<file path="config.mk">
export PLATFORM = ihp-sg13g2
export DESIGN_NAME = work_packet_rx_flat
export DESIGN_NICKNAME = d
export VERILOG_FILES = /design/src/rtl/work_packet_rx_pkg.sv /design/src/rtl/work_packet_rx_if.sv /design/src/rtl/work_packet_rx_uart_rx_byte.sv /design/src/rtl/work_packet_rx.sv /design/src/flat_wrapper.sv
export SDC_FILE = /design/constraint.sdc
export NUM_CORES = 2
export LEC_CHECK = 0
export ABC_AREA = 1
export BUFFER_PORTS_ARGS = -buffer_cell sg13g2_buf_2
export CAP_MARGIN = 20
export CORE_MARGIN = 20
export CORE_UTILIZATION = 50
export DETAILED_ROUTE_END_ITERATION = 6
export GPL_TIMING_DRIVEN = 0
export HOLD_SLACK_MARGIN = 0.15
export PLACE_DENSITY = 0.75
export SLEW_MARGIN = 40
export SYNTH_ARGS = -nofsm -noshare
export SYNTH_HDL_FRONTEND = slang
export SYNTH_SLANG_ARGS = --single-unit
</file>
<file path="constraint.sdc">
create_clock -name clk -period 1.4 [get_ports clk]
set_input_delay 0.14 -clock clk [delete_from_list [all_inputs] [get_ports clk]]
set_output_delay 0.14 -clock clk [all_outputs]
set_load 0.01 [all_outputs]
</file>
<file path="src/rtl/work_packet_rx_pkg.sv">
`default_nettype none
// +----------------------------------------------------------------------+
// | Module   : work_packet_rx_pkg                                        |
// | Purpose  : Shared definitions for the miner work-intake path:        |
// |            packet geometry, output field widths and the encoding     |
// |            of the UART byte-receiver state machine.                  |
// | Revision : 1.0  initial release                                      |
// +----------------------------------------------------------------------+
package work_packet_rx_pkg;

   // Fixed host protocol: 32 midstate bytes, 20 pad bytes, 12 data2 bytes.
   localparam int PKT_BYTES  = 64;
   localparam int MIDSTATE_W = 256;
   localparam int DATA2_W    = 96;
   localparam int WORD_W     = PKT_BYTES * 8;
   localparam int BYTE_CNT_W = $clog2(PKT_BYTES);

   typedef enum logic [1:0] {
      IDLE  = 2'd0,
      START = 2'd1,
      DATA  = 2'd2,
      STOP  = 2'd3
   } rx_state_t;

endpackage : work_packet_rx_pkg
`default_nettype wire

</file>
<file path="src/rtl/work_packet_rx_if.sv">
`default_nettype none
// +----------------------------------------------------------------------+
// | Module   : work_packet_rx_if                                         |
// | Purpose  : Bundle of the serial input and the decoded work-packet    |
// |            outputs of work_packet_rx.                                |
// | Signals  : RxD       serial line, idle high (host -> receiver)       |
// |            midstate  256-bit midstate of last complete packet        |
// |            data2     96-bit tail data of last complete packet        |
// |            rx_rdy    1-cycle pulse, outputs just updated             |
// |            frame_err 1-cycle pulse, stop bit sampled low             |
// |            pkt_abort 1-cycle pulse, partial packet timed out         |
// |            busy      receiver mid-byte or mid-packet                 |
// | Modports : master = host/line side, slave = receiver side            |
// | Revision : 1.0  initial release                                      |
// +----------------------------------------------------------------------+
interface work_packet_rx_if;
   import work_packet_rx_pkg::*;

   logic                  RxD;
   logic [MIDSTATE_W-1:0] midstate;
   logic [DATA2_W-1:0]    data2;
   logic                  rx_rdy;
   logic                  frame_err;
   logic                  pkt_abort;
   logic                  busy;

   modport master (
      output RxD,
      input  midstate, data2, rx_rdy, frame_err, pkt_abort, busy
   );

   modport slave (
      input  RxD,
      output midstate, data2, rx_rdy, frame_err, pkt_abort, busy
   );

endinterface : work_packet_rx_if
`default_nettype wire

</file>
<file path="src/rtl/work_packet_rx_uart_rx_byte.sv">
`default_nettype none
// +----------------------------------------------------------------------+
// | Module   : uart_rx_byte                                              |
// | Purpose  : 8N1 UART byte receiver. Synchronises the raw line, finds  |
// |            the start bit, samples 8 data bits LSB first at mid-bit   |
// |            and checks the stop bit.                                  |
// | Ports    : clk          rising-edge clock                            |
// |            rst_n        asynchronous active-low reset                |
// |            i_rxd        raw asynchronous serial line                 |
// |            o_data       received byte (valid with o_byte_valid)      |
// |            o_byte_valid 1-cycle strobe, good stop bit                |
// |            o_frame_err  1-cycle strobe, stop bit sampled low         |
// |            o_active     FSM not idle                                 |
// | Revision : 1.0  initial release                                      |
// +----------------------------------------------------------------------+
module uart_rx_byte
   import work_packet_rx_pkg::*;
#(
   parameter int CLKS_PER_BIT = 434
)(
   input  wire logic       clk,
   input  wire logic       rst_n,
   input  wire logic       i_rxd,
   output logic [7:0]      o_data,
   output logic            o_byte_valid,
   output logic            o_frame_err,
   output logic            o_active
);

   localparam int                 c_CNT_W     = $clog2(CLKS_PER_BIT);
   localparam logic [c_CNT_W-1:0] c_HALF_LAST = c_CNT_W'(CLKS_PER_BIT/2 - 1);
   localparam logic [c_CNT_W-1:0] c_BIT_LAST  = c_CNT_W'(CLKS_PER_BIT - 1);

   logic               r_sync_meta;
   logic               r_sync;
   rx_state_t          r_state;
   logic [c_CNT_W-1:0] r_bit_cnt;
   logic [2:0]         r_bit_idx;
   logic [7:0]         r_shift;

   rx_state_t          w_state_nxt;
   logic [c_CNT_W-1:0] w_cnt_nxt;
   logic [2:0]         w_idx_nxt;
   logic [7:0]         w_shift_nxt;
   logic               w_byte_valid;
   logic               w_frame_err;

   // Two-flop synchroniser; resets to the idle (high) line level so a
   // reset never looks like a start bit.
   always_ff @(posedge clk or negedge rst_n) begin
      if (!rst_n) begin
         r_sync_meta <= 1'b1;
         r_sync      <= 1'b1;
      end else begin
         r_sync_meta <= i_rxd;
         r_sync      <= r_sync_meta;
      end
   end

   always_ff @(posedge clk or negedge rst_n) begin
      if (!rst_n) begin
         r_state   <= IDLE;
         r_bit_cnt <= '0;
         r_bit_idx <= '0;
         r_shift   <= '0;
      end else begin
         r_state   <= w_state_nxt;
         r_bit_cnt <= w_cnt_nxt;
         r_bit_idx <= w_idx_nxt;
         r_shift   <= w_shift_nxt;
      end
   end

   always_comb begin
      w_state_nxt  = r_state;
      w_cnt_nxt    = r_bit_cnt;
      w_idx_nxt    = r_bit_idx;
      w_shift_nxt  = r_shift;
      w_byte_valid = 1'b0;
      w_frame_err  = 1'b0;

      case (r_state)
         IDLE: begin
            w_cnt_nxt = '0;
            if (!r_sync) begin
               w_state_nxt = START;
            end
         end

         // Half a bit later the start bit must still be low; otherwise it
         // was a glitch and is dropped silently.
         START: begin
            if (r_bit_cnt == c_HALF_LAST) begin
               w_cnt_nxt   = '0;
               w_idx_nxt   = '0;
               w_state_nxt = r_sync ? IDLE : DATA;
            end else begin
               w_cnt_nxt = r_bit_cnt + 1'b1;
            end
         end

         // From mid-start, every full bit period lands on mid-data-bit.
         DATA: begin
            if (r_bit_cnt == c_BIT_LAST) begin
               w_cnt_nxt   = '0;
               w_shift_nxt = {r_sync, r_shift[7:1]};
               w_idx_nxt   = r_bit_idx + 1'b1;
               if (r_bit_idx == 3'd7) begin
                  w_state_nxt = STOP;
               end
            end else begin
               w_cnt_nxt = r_bit_cnt + 1'b1;
            end
         end

         // Leave at mid-stop-bit so the following start edge is not missed.
         // The strobes are combinational so the assembler can register the
         // final byte on the very edge that samples the stop bit.
         STOP: begin
            if (r_bit_cnt == c_BIT_LAST) begin
               w_cnt_nxt   = '0;
               w_state_nxt = IDLE;
               if (r_sync) begin
                  w_byte_valid = 1'b1;
               end else begin
                  w_frame_err = 1'b1;
               end
            end else begin
               w_cnt_nxt = r_bit_cnt + 1'b1;
            end
         end

         default: begin
            w_state_nxt = IDLE;
            w_cnt_nxt   = '0;
         end
      endcase
   end

   assign o_data       = r_shift;
   assign o_byte_valid = w_byte_valid;
   assign o_frame_err  = w_frame_err;
   assign o_active     = (r_state != IDLE);

endmodule : uart_rx_byte
`default_nettype wire

</file>
<file path="src/rtl/work_packet_rx.sv">
`default_nettype none
// +----------------------------------------------------------------------+
// | Module   : work_packet_rx                                            |
// | Purpose  : Work-intake stage for the sha256 miner. Receives one      |
// |            64-byte work packet over UART 8N1, presents midstate and  |
// |            data2 and strobes rx_rdy (start_mining). Drops partial    |
// |            packets on framing errors and on an idle timeout.         |
// | Ports    : clk    dv_clk, rising-edge                                |
// |            rst_n  asynchronous active-low reset                      |
// |            rx_if  slave side of work_packet_rx_if (RxD in; midstate, |
// |                   data2, rx_rdy, frame_err, pkt_abort, busy out)     |
// | Revision : 1.0  initial release                                      |
// +----------------------------------------------------------------------+
module work_packet_rx
   import work_packet_rx_pkg::*;
#(
   parameter int CLKS_PER_BIT   = 434,
   parameter int TIMEOUT_CYCLES = 200000
)(
   input  wire logic         clk,
   input  wire logic         rst_n,
   work_packet_rx_if.slave   rx_if
);

   localparam int                    c_IDLE_W      = $clog2(TIMEOUT_CYCLES + 1);
   localparam logic [c_IDLE_W-1:0]   c_TIMEOUT_VAL = c_IDLE_W'(TIMEOUT_CYCLES);
   localparam logic [BYTE_CNT_W-1:0] c_LAST_IDX    = BYTE_CNT_W'(PKT_BYTES - 1);

   logic [7:0] w_byte;
   logic       w_byte_valid;
   logic       w_frame_err;
   logic       w_active;
   logic       w_last_byte;
   logic       w_timeout;

   // Holds the first PKT_BYTES-1 bytes; the final byte is taken straight
   // from the receiver, so the packet is complete on the same edge.
   logic [WORD_W-9:0]     r_word;
   logic [BYTE_CNT_W-1:0] r_byte_cnt;
   logic [c_IDLE_W-1:0]   r_idle_cnt;
   logic [MIDSTATE_W-1:0] r_midstate;
   logic [DATA2_W-1:0]    r_data2;
   logic                  r_rx_rdy;
   logic                  r_frame_err;
   logic                  r_pkt_abort;

   uart_rx_byte #(
      .CLKS_PER_BIT (CLKS_PER_BIT)
   ) u_uart_rx_byte (
      .clk          (clk),
      .rst_n        (rst_n),
      .i_rxd        (rx_if.RxD),
      .o_data       (w_byte),
      .o_byte_valid (w_byte_valid),
      .o_frame_err  (w_frame_err),
      .o_active     (w_active)
   );

   assign w_last_byte = w_byte_valid && (r_byte_cnt == c_LAST_IDX);
   assign w_timeout   = (r_idle_cnt == c_TIMEOUT_VAL) && (r_byte_cnt != '0);

   always_ff @(posedge clk or negedge rst_n) begin
      if (!rst_n) begin
         r_word     <= '0;
         r_byte_cnt <= '0;
      end else if (w_byte_valid) begin
         // A byte arriving on the timeout cycle still counts.
         r_word     <= {r_word[WORD_W-17:0], w_byte};
         r_byte_cnt <= w_last_byte ? '0 : r_byte_cnt + 1'b1;
      end else if (w_frame_err || w_timeout) begin
         r_byte_cnt <= '0;
      end
   end

   // Idle counter only runs inside a partial packet and saturates.
   always_ff @(posedge clk or negedge rst_n) begin
      if (!rst_n) begin
         r_idle_cnt <= '0;
      end else if (w_byte_valid || (r_byte_cnt == '0)) begin
         r_idle_cnt <= '0;
      end else if (r_idle_cnt != c_TIMEOUT_VAL) begin
         r_idle_cnt <= r_idle_cnt + 1'b1;
      end
   end

   // Packet layout after 64 shifts: byte 0 at the top. Midstate is bytes
   // 0..31, data2 bytes 52..63; pad bytes 32..51 are not looked at.
   always_ff @(posedge clk or negedge rst_n) begin
      if (!rst_n) begin
         r_midstate <= '0;
         r_data2    <= '0;
      end else if (w_last_byte) begin
         r_midstate <= r_word[WORD_W-9 -: MIDSTATE_W];
         r_data2    <= {r_word[DATA2_W-9:0], w_byte};
      end
   end

   always_ff @(posedge clk or negedge rst_n) begin
      if (!rst_n) begin
         r_rx_rdy    <= 1'b0;
         r_frame_err <= 1'b0;
         r_pkt_abort <= 1'b0;
      end else begin
         r_rx_rdy    <= w_last_byte;
         r_frame_err <= w_frame_err;
         r_pkt_abort <= w_timeout && !w_byte_valid;
      end
   end

   assign rx_if.midstate  = r_midstate;
   assign rx_if.data2     = r_data2;
   assign rx_if.rx_rdy    = r_rx_rdy;
   assign rx_if.frame_err = r_frame_err;
   assign rx_if.pkt_abort = r_pkt_abort;
   assign rx_if.busy      = w_active || (r_byte_cnt != '0);

endmodule : work_packet_rx
`default_nettype wire

</file>
<file path="src/flat_wrapper.sv">
// flat-port wrapper written by rule: the top's interface ports become plain ports
module work_packet_rx_flat import work_packet_rx_pkg::*;
#(
   parameter int CLKS_PER_BIT   = 434,
   parameter int TIMEOUT_CYCLES = 200000
)
  (clk, rst_n, rx_if_RxD, rx_if_midstate, rx_if_data2, rx_if_rx_rdy, rx_if_frame_err, rx_if_pkt_abort, rx_if_busy);
  work_packet_rx_if rx_if_i ();
  input  wire logic clk;
  input  wire logic rst_n;
  input wire logic [$bits(rx_if_i.RxD)-1:0] rx_if_RxD;
  output wire logic [$bits(rx_if_i.midstate)-1:0] rx_if_midstate;
  output wire logic [$bits(rx_if_i.data2)-1:0] rx_if_data2;
  output wire logic [$bits(rx_if_i.rx_rdy)-1:0] rx_if_rx_rdy;
  output wire logic [$bits(rx_if_i.frame_err)-1:0] rx_if_frame_err;
  output wire logic [$bits(rx_if_i.pkt_abort)-1:0] rx_if_pkt_abort;
  output wire logic [$bits(rx_if_i.busy)-1:0] rx_if_busy;
  assign rx_if_i.RxD = rx_if_RxD;
  assign rx_if_midstate = rx_if_i.midstate;
  assign rx_if_data2 = rx_if_i.data2;
  assign rx_if_rx_rdy = rx_if_i.rx_rdy;
  assign rx_if_frame_err = rx_if_i.frame_err;
  assign rx_if_pkt_abort = rx_if_i.pkt_abort;
  assign rx_if_busy = rx_if_i.busy;
  work_packet_rx #(.CLKS_PER_BIT(CLKS_PER_BIT), .TIMEOUT_CYCLES(TIMEOUT_CYCLES)) u_core (.clk(clk), .rst_n(rst_n), .rx_if(rx_if_i));
endmodule
</file>
=== After elaboration in Yosys (flattened, before gate mapping) ===
Index checks and enable logic that the tools add are counted.

* Reductions and logical operators: 18
* Multiplexer cells: 24
* Equal/unequal tests: 14
* $add $sub $neg: 4

{| class="wikitable"
|+ Operators by type and width
! kind !! count
|-
| $mux W18 || 2
|-
| $pmux W9 S3 || 1
|-
| $add A18 B1 Y18 const B || 1
|-
| $eq A18 B18 Y1 const B || 1
|-
| $mux W6 || 3
|-
| $mux W9 || 2
|-
| $ne A18 B18 Y1 const B || 1
|-
| $mux W2 || 6
|-
| $ne A2 B2 Y1 const B || 5
|-
| $add A9 B1 Y9 const B || 1
|-
| $eq A9 B8 Y1 const B || 1
|-
| $eq A9 B9 Y1 const B || 1
|-
| $pmux W2 S4 || 1
|-
| $reduce_bool A2 Y1 || 4
|-
| $add A6 B1 Y6 const B || 1
|-
| $eq A6 B6 Y1 const B || 1
|-
| $logic_not A6 Y1 || 1
|-
| $mux W1 || 6
|-
| $mux W3 || 2
|-
| $pmux W3 S2 || 1
|-
| $reduce_bool A6 Y1 || 1
|-
| $reduce_and A5 Y1 || 1
|-
| $eq A2 B2 Y1 const B || 2
|-
| $add A3 B1 Y3 const B || 1
|-
| 9 further kinds || 13
|}

* Output and inout port bits: 356
* Logic and storage cells: 74
* Bits in registers: 907
* Input port bits: 3

=== Longest topological paths before layout ===
* Word-level depth: 6
* Mapped depth: 13
* Gate-level depth less buffers: 11

=== Modules after synthesis ===
From an unflattened synthesis, not the netlist that was laid out.

* Cell total of the unflattened synthesis: 3478
* Area total of the unflattened synthesis: 68110.8 um2

{| class="wikitable"
|+ By module, submodules not included
! module !! seq. area each (um2) !! area an instance (um2) !! times used !! cells an instance
|-
| work_packet_rx || 43257.1 || 65938.9 || 1 || 3333
|-
| uart_rx_byte || 1175.7 || 2171.8 || 1 || 145
|}

=== Worst setup path after synthesis ===
No wires, ideal clock.

* Path type: register -> register
* Start point: register u_core.u_uart_rx_byte.r_bit_cnt[4]
* End point: register u_core.r_word[96]
* Slack: 0.158 ns
* Data arrival time: 1.121 ns
* Setup time: 0.122 ns
* Buffers on the path: 5
* Clock period less this slack: 1.242 ns
* Stages on the path, launching flop included: 11
* Required time: 1.278 ns
* Cell sequence: dfrbpq_1 buf_8 nand2_2 nor2_2 nand3_1 buf_2 nor3_2 buf_4 buf_8 buf_8 mux2_1

* Longest elaborated chain between the ends: 3

{| class="wikitable"
|+ RTL lines
! item !! RTL line !! RTL
|-
| start: declaration || work_packet_rx_uart_rx_byte.sv:37 || <nowiki>logic [c_CNT_W-1:0] r_bit_cnt;</nowiki>
|-
| start signal: assignment || work_packet_rx_uart_rx_byte.sv:68 || <nowiki>r_bit_cnt <= w_cnt_nxt;</nowiki>
|-
| $eq A9 B9 Y1 || work_packet_rx_uart_rx_byte.sv:120 || <nowiki>if (r_bit_cnt == c_BIT_LAST) begin</nowiki>
|-
| $mux W1 || work_packet_rx_uart_rx_byte.sv:120 ||
|-
| $mux W1 || work_packet_rx_uart_rx_byte.sv:82 || <nowiki>case (r_state)</nowiki>
|-
| end signal: assignment || work_packet_rx.sv:68 || <nowiki>r_word <= {r_word[WORD_W-17:0], w_byte};</nowiki>
|-
| end: declaration || work_packet_rx.sv:38 || <nowiki>logic [WORD_W-9:0] r_word;</nowiki>
|}

Every way passes these cells.
A chain may end at the register's enable or synchronous reset.

=== Final worst setup path ===
* Start point: register u_core.u_uart_rx_byte.r_bit_cnt[2]
* End point: register u_core.r_word[278]

Same word-level chain as after synthesis.

==> results.cfg <==
[cts]
cts_tree = done
root_buffer = buf_16
clockBufferDepth = 4
clk_latency_ns = 0.40
cts_buffers = 163
htreeDepth = 5
path_clk_slew_ns = 0.03
cts_sinks = 907

[cells_and_area]
diodes = 0
nets = 4177
final_util = 0.6684
finalInstanceArea_um2 = 87340
layout-drive-gt1-share = 0.2768
area_growth_pct = 31.82

[placement]
pre_cts_ws_ns = -1.125
place_area_um2 = 71850
dp_hpwl_um = 101600
place_congestion = 0.5774
portBuffers = 358

[routing]
wl_um = 145700
vias = 26470
viasPerCell = 6.321
detail_route.wl_per_cell_um = 34.80
dr.pass1.iters = 5
drt.antenna.violating_nets = 0
drtIter0Drc = 1498
drc = 0
wl_metal4_um = 4702
wl_metal3_um = 66230
wl_metal2_um = 74740

[sta]
final-hold-violation-count = 0
maxSlewHeadroom = 0.8469
worst_slew_pin_slew_ns = 0.3838
drv_fanout = 1
rsz0062_at_grt = true
period_needed_ns = 1.699
fin_skew_ns = 0.01222
fin_ws_ns = -0.2994
setup_viol = 932
timing.final.max_slew_violations = 0
fin_crit_sh = 1.214
max_freq_mhz = 588.4

[hold_path]
worstHoldPathType = reg -> reg

[pwr]
switching_share = 0.1418
pwr-share-comb = 0.012
p_int_uw = 53840
pwr_density_cell_nw_per_um2 = 718.4
seq_power_share = 0.561
p_leak_uw = 3.648
p_clk_frac = 0.427
peakVddDrop_uv = 17260
switchingPower_uw = 8897

[setup_path]
critPathKind = reg -> reg
cp_common_cell = buf_16
cpMaxStageDelayCell = dfrbpq_2
cp_num_buf_inv = 11
path_cells = inv_4, nand2_2, nor2_2, nand3_1, buf_2, nor3_2, buf_2, buf_8, buf_16, buf_16, buf_16, buf_16, buf_16, buf_8, buf_1, o21ai_1
critPathMaxStageDelay_ns = 0.20
cp.required_ns = 1.66
cp_max_fo = 8
end_kind = register
arrival_ns = 1.96
crit_family = buffers and inverters
start_kind = register

[global_routing]
grt_overflow_total = 0
grt_usage = 0.1086
antenna_found_initial = 0
grt_max_degree = 17
grt_pass1_vias = 27440
grt_pass1_wl_um = 208300

[floorplan]
coreArea_um2 = 130700
num_io_pins = 359
tapCellCount = 0
dieWidth_um = 404.0
die_height_um = 404.0
fp-row-count = 95
start_util = 0.5071
dieArea_um2 = 163200

[synthesis]
synth-seq-cells = 907
yosys_warnings = 1
synth.distinct_cells = 27
yosys-top-cells-area = dfrbpq_1, o21ai_1, nand2_1
seq_area_frac_synth = 0.6707
synth_top_cell_by_area = dfrbpq_1
synth_cells = 3235
ys_top_cells_by_count = dfrbpq_1, nand2_1, o21ai_1
synthFlopType = dfrbpq_1
avgSynthCellArea_um2 = 20.48
syn_nets = 3238
synth_top_cell_area_share = 0.6707
synth.most_common_cell = dfrbpq_1
syn_area_um2 = 66250

[job]
drv_cap = 0

[outcome]
violations = max-fanout violations, negative setup slack
status = complete, but fails checks
## worst register-to-register path, stage delays in order (launching register included)
cell	delay [ns]
dfrbpq_2	0.20
inv_4	0.03
nand2_2	0.05
nor2_2	0.05
nand3_1	0.08
buf_2	0.10
nor3_2	0.11
buf_2	0.12
buf_8	0.09
buf_16	0.08
buf_16	0.07
buf_16	0.06
buf_16	0.08
buf_16	0.08
buf_8	0.08
buf_1	0.17
o21ai_1	0.13
## cell families (layout without fill, tap and decap cells)
| kind of cell | count (synthesis) | in the layout | share of synthesized area |
|---|---|---|---|
| DFF | 907 | 907 | 0.6707 |
| and+or+nand+nor | 867 | 867 | 0.09840 |
| AOI/OAI and AO/OA | 724 | 724 | 0.09927 |
| buffers and inverters | 576 | 1528 | 0.08758 |
| muxes | 161 | 161 | 0.04409 |
## power groups by stage
stage	clock (µW)	sequential, µW	combinational [µW]
detailed placement	0	35500	749
floorplan	0	35500	231
global route	27700	35200	819
global placement	0	36600	610
finish	26800	35200	746
CTS	26800	35200	742
## registers in the layout (all words and copies together) (netlist names), 2 cells and up
name / cells
u_core.rx_if.midstate: 256
u_core.u_uart_rx_byte.o_data: 8
u_core.r_word: 504
u_core.r_byte_cnt: 6
u_core.u_uart_rx_byte.r_bit_idx: 3
u_core.r_idle_cnt: 18
u_core.rx_if.data2: 96
u_core.u_uart_rx_byte.r_state: 2
u_core.u_uart_rx_byte.r_bit_cnt: 9
## stage by stage
stage | std cells | power, µW | setup TNS [ns] | hold slack, ns
after CTS | 4142 | 62720 | -190.04 | 0.1622
after global placement | 3593 | 37200 | -8629.85 | 0.1860
after detailed placement | 3917 | 36230 | -677.90 | 0.1878
after global routing | 4187 | 63750 | -272.98 | 0.1611
final | 4187 | 62740 | -175.76 | 0.1939
after floorplan | 3235 | 35730 | 0 | 0.1836
## final timing paths
kind | from | endpoint | slack [ns] | cells past startpoint
worst max-delay path | u_core.u_uart_rx_byte.r_bit_cnt[2]$_DFF_PN0_ | u_core.r_word[278]$_DFFE_PN0P_ | -0.30 | 16
worst min-delay path | u_core.u_uart_rx_byte.r_sync_meta$_DFF_PN1_ | u_core.u_uart_rx_byte.r_sync$_DFF_PN1_ | 0.19 | 0
worst max register to register | u_core.u_uart_rx_byte.r_bit_cnt[2]$_DFF_PN0_ | u_core.r_word[278]$_DFFE_PN0P_ | -0.30 | 16
worst min register to register | u_core.u_uart_rx_byte.r_sync_meta$_DFF_PN1_ | u_core.u_uart_rx_byte.r_sync$_DFF_PN1_ | 0.19 | 0
max in group asynchronous | rst_n | u_core.r_word[137]$_DFFE_PN0P_ | -0.22 | 7
min in group asynchronous | rst_n | u_core.rx_if.midstate[173]$_DFFE_PN0P_ | 0.46 | 3
## area by class of cell
type	count	area (µm²)
Sequential cell	907	44450
Fill cell	5230	43320
Multi-Input combinational cell	1752	16750
Timing Repair Buffer	788	11110
Clock buffer	178	8074
Buffer	176	4832
Inverter	386	2125
## metal layers
| metal | vias to the layer above | share of wire | GRT usage |
|---|---|---|---|
| Metal5 | - | 0.00026 | 0 |
| Metal4 | 8 | 0.032 | 0.001661 |
| Metal3 | 692 | 0.45 | 0.1815 |
| Metal2 | 12650 | 0.51 | 0.2582 |
| Metal1 | 13120 | - | - |
## layout by cell type, fill, tap and decap left out, types with 6 or more instances in the layout
master and instances:
nand4_1 9, buf_1 216, dfrbpq_1 900, a21oi_1 14, nor2b_1 6, nor2_2 11
buf_8 144, nor2_1 39, buf_16 320, inv_1 379, o21ai_1 707, dfrbpq_2 7
nor3_1 22, nand3_1 13, buf_4 62, buf_2 399, nand2_1 550, nand2_2 204
mux2_1 161
## timing repair
action	CTS	global route
pin swaps	19	39
gates resized for setup	419	442
hold endpoints to repair	1	0
setup buffers	55	60
endpoints found under the setup margin	940	1030
hold buffers	1	0
Power figures use the tool's default switching activity.
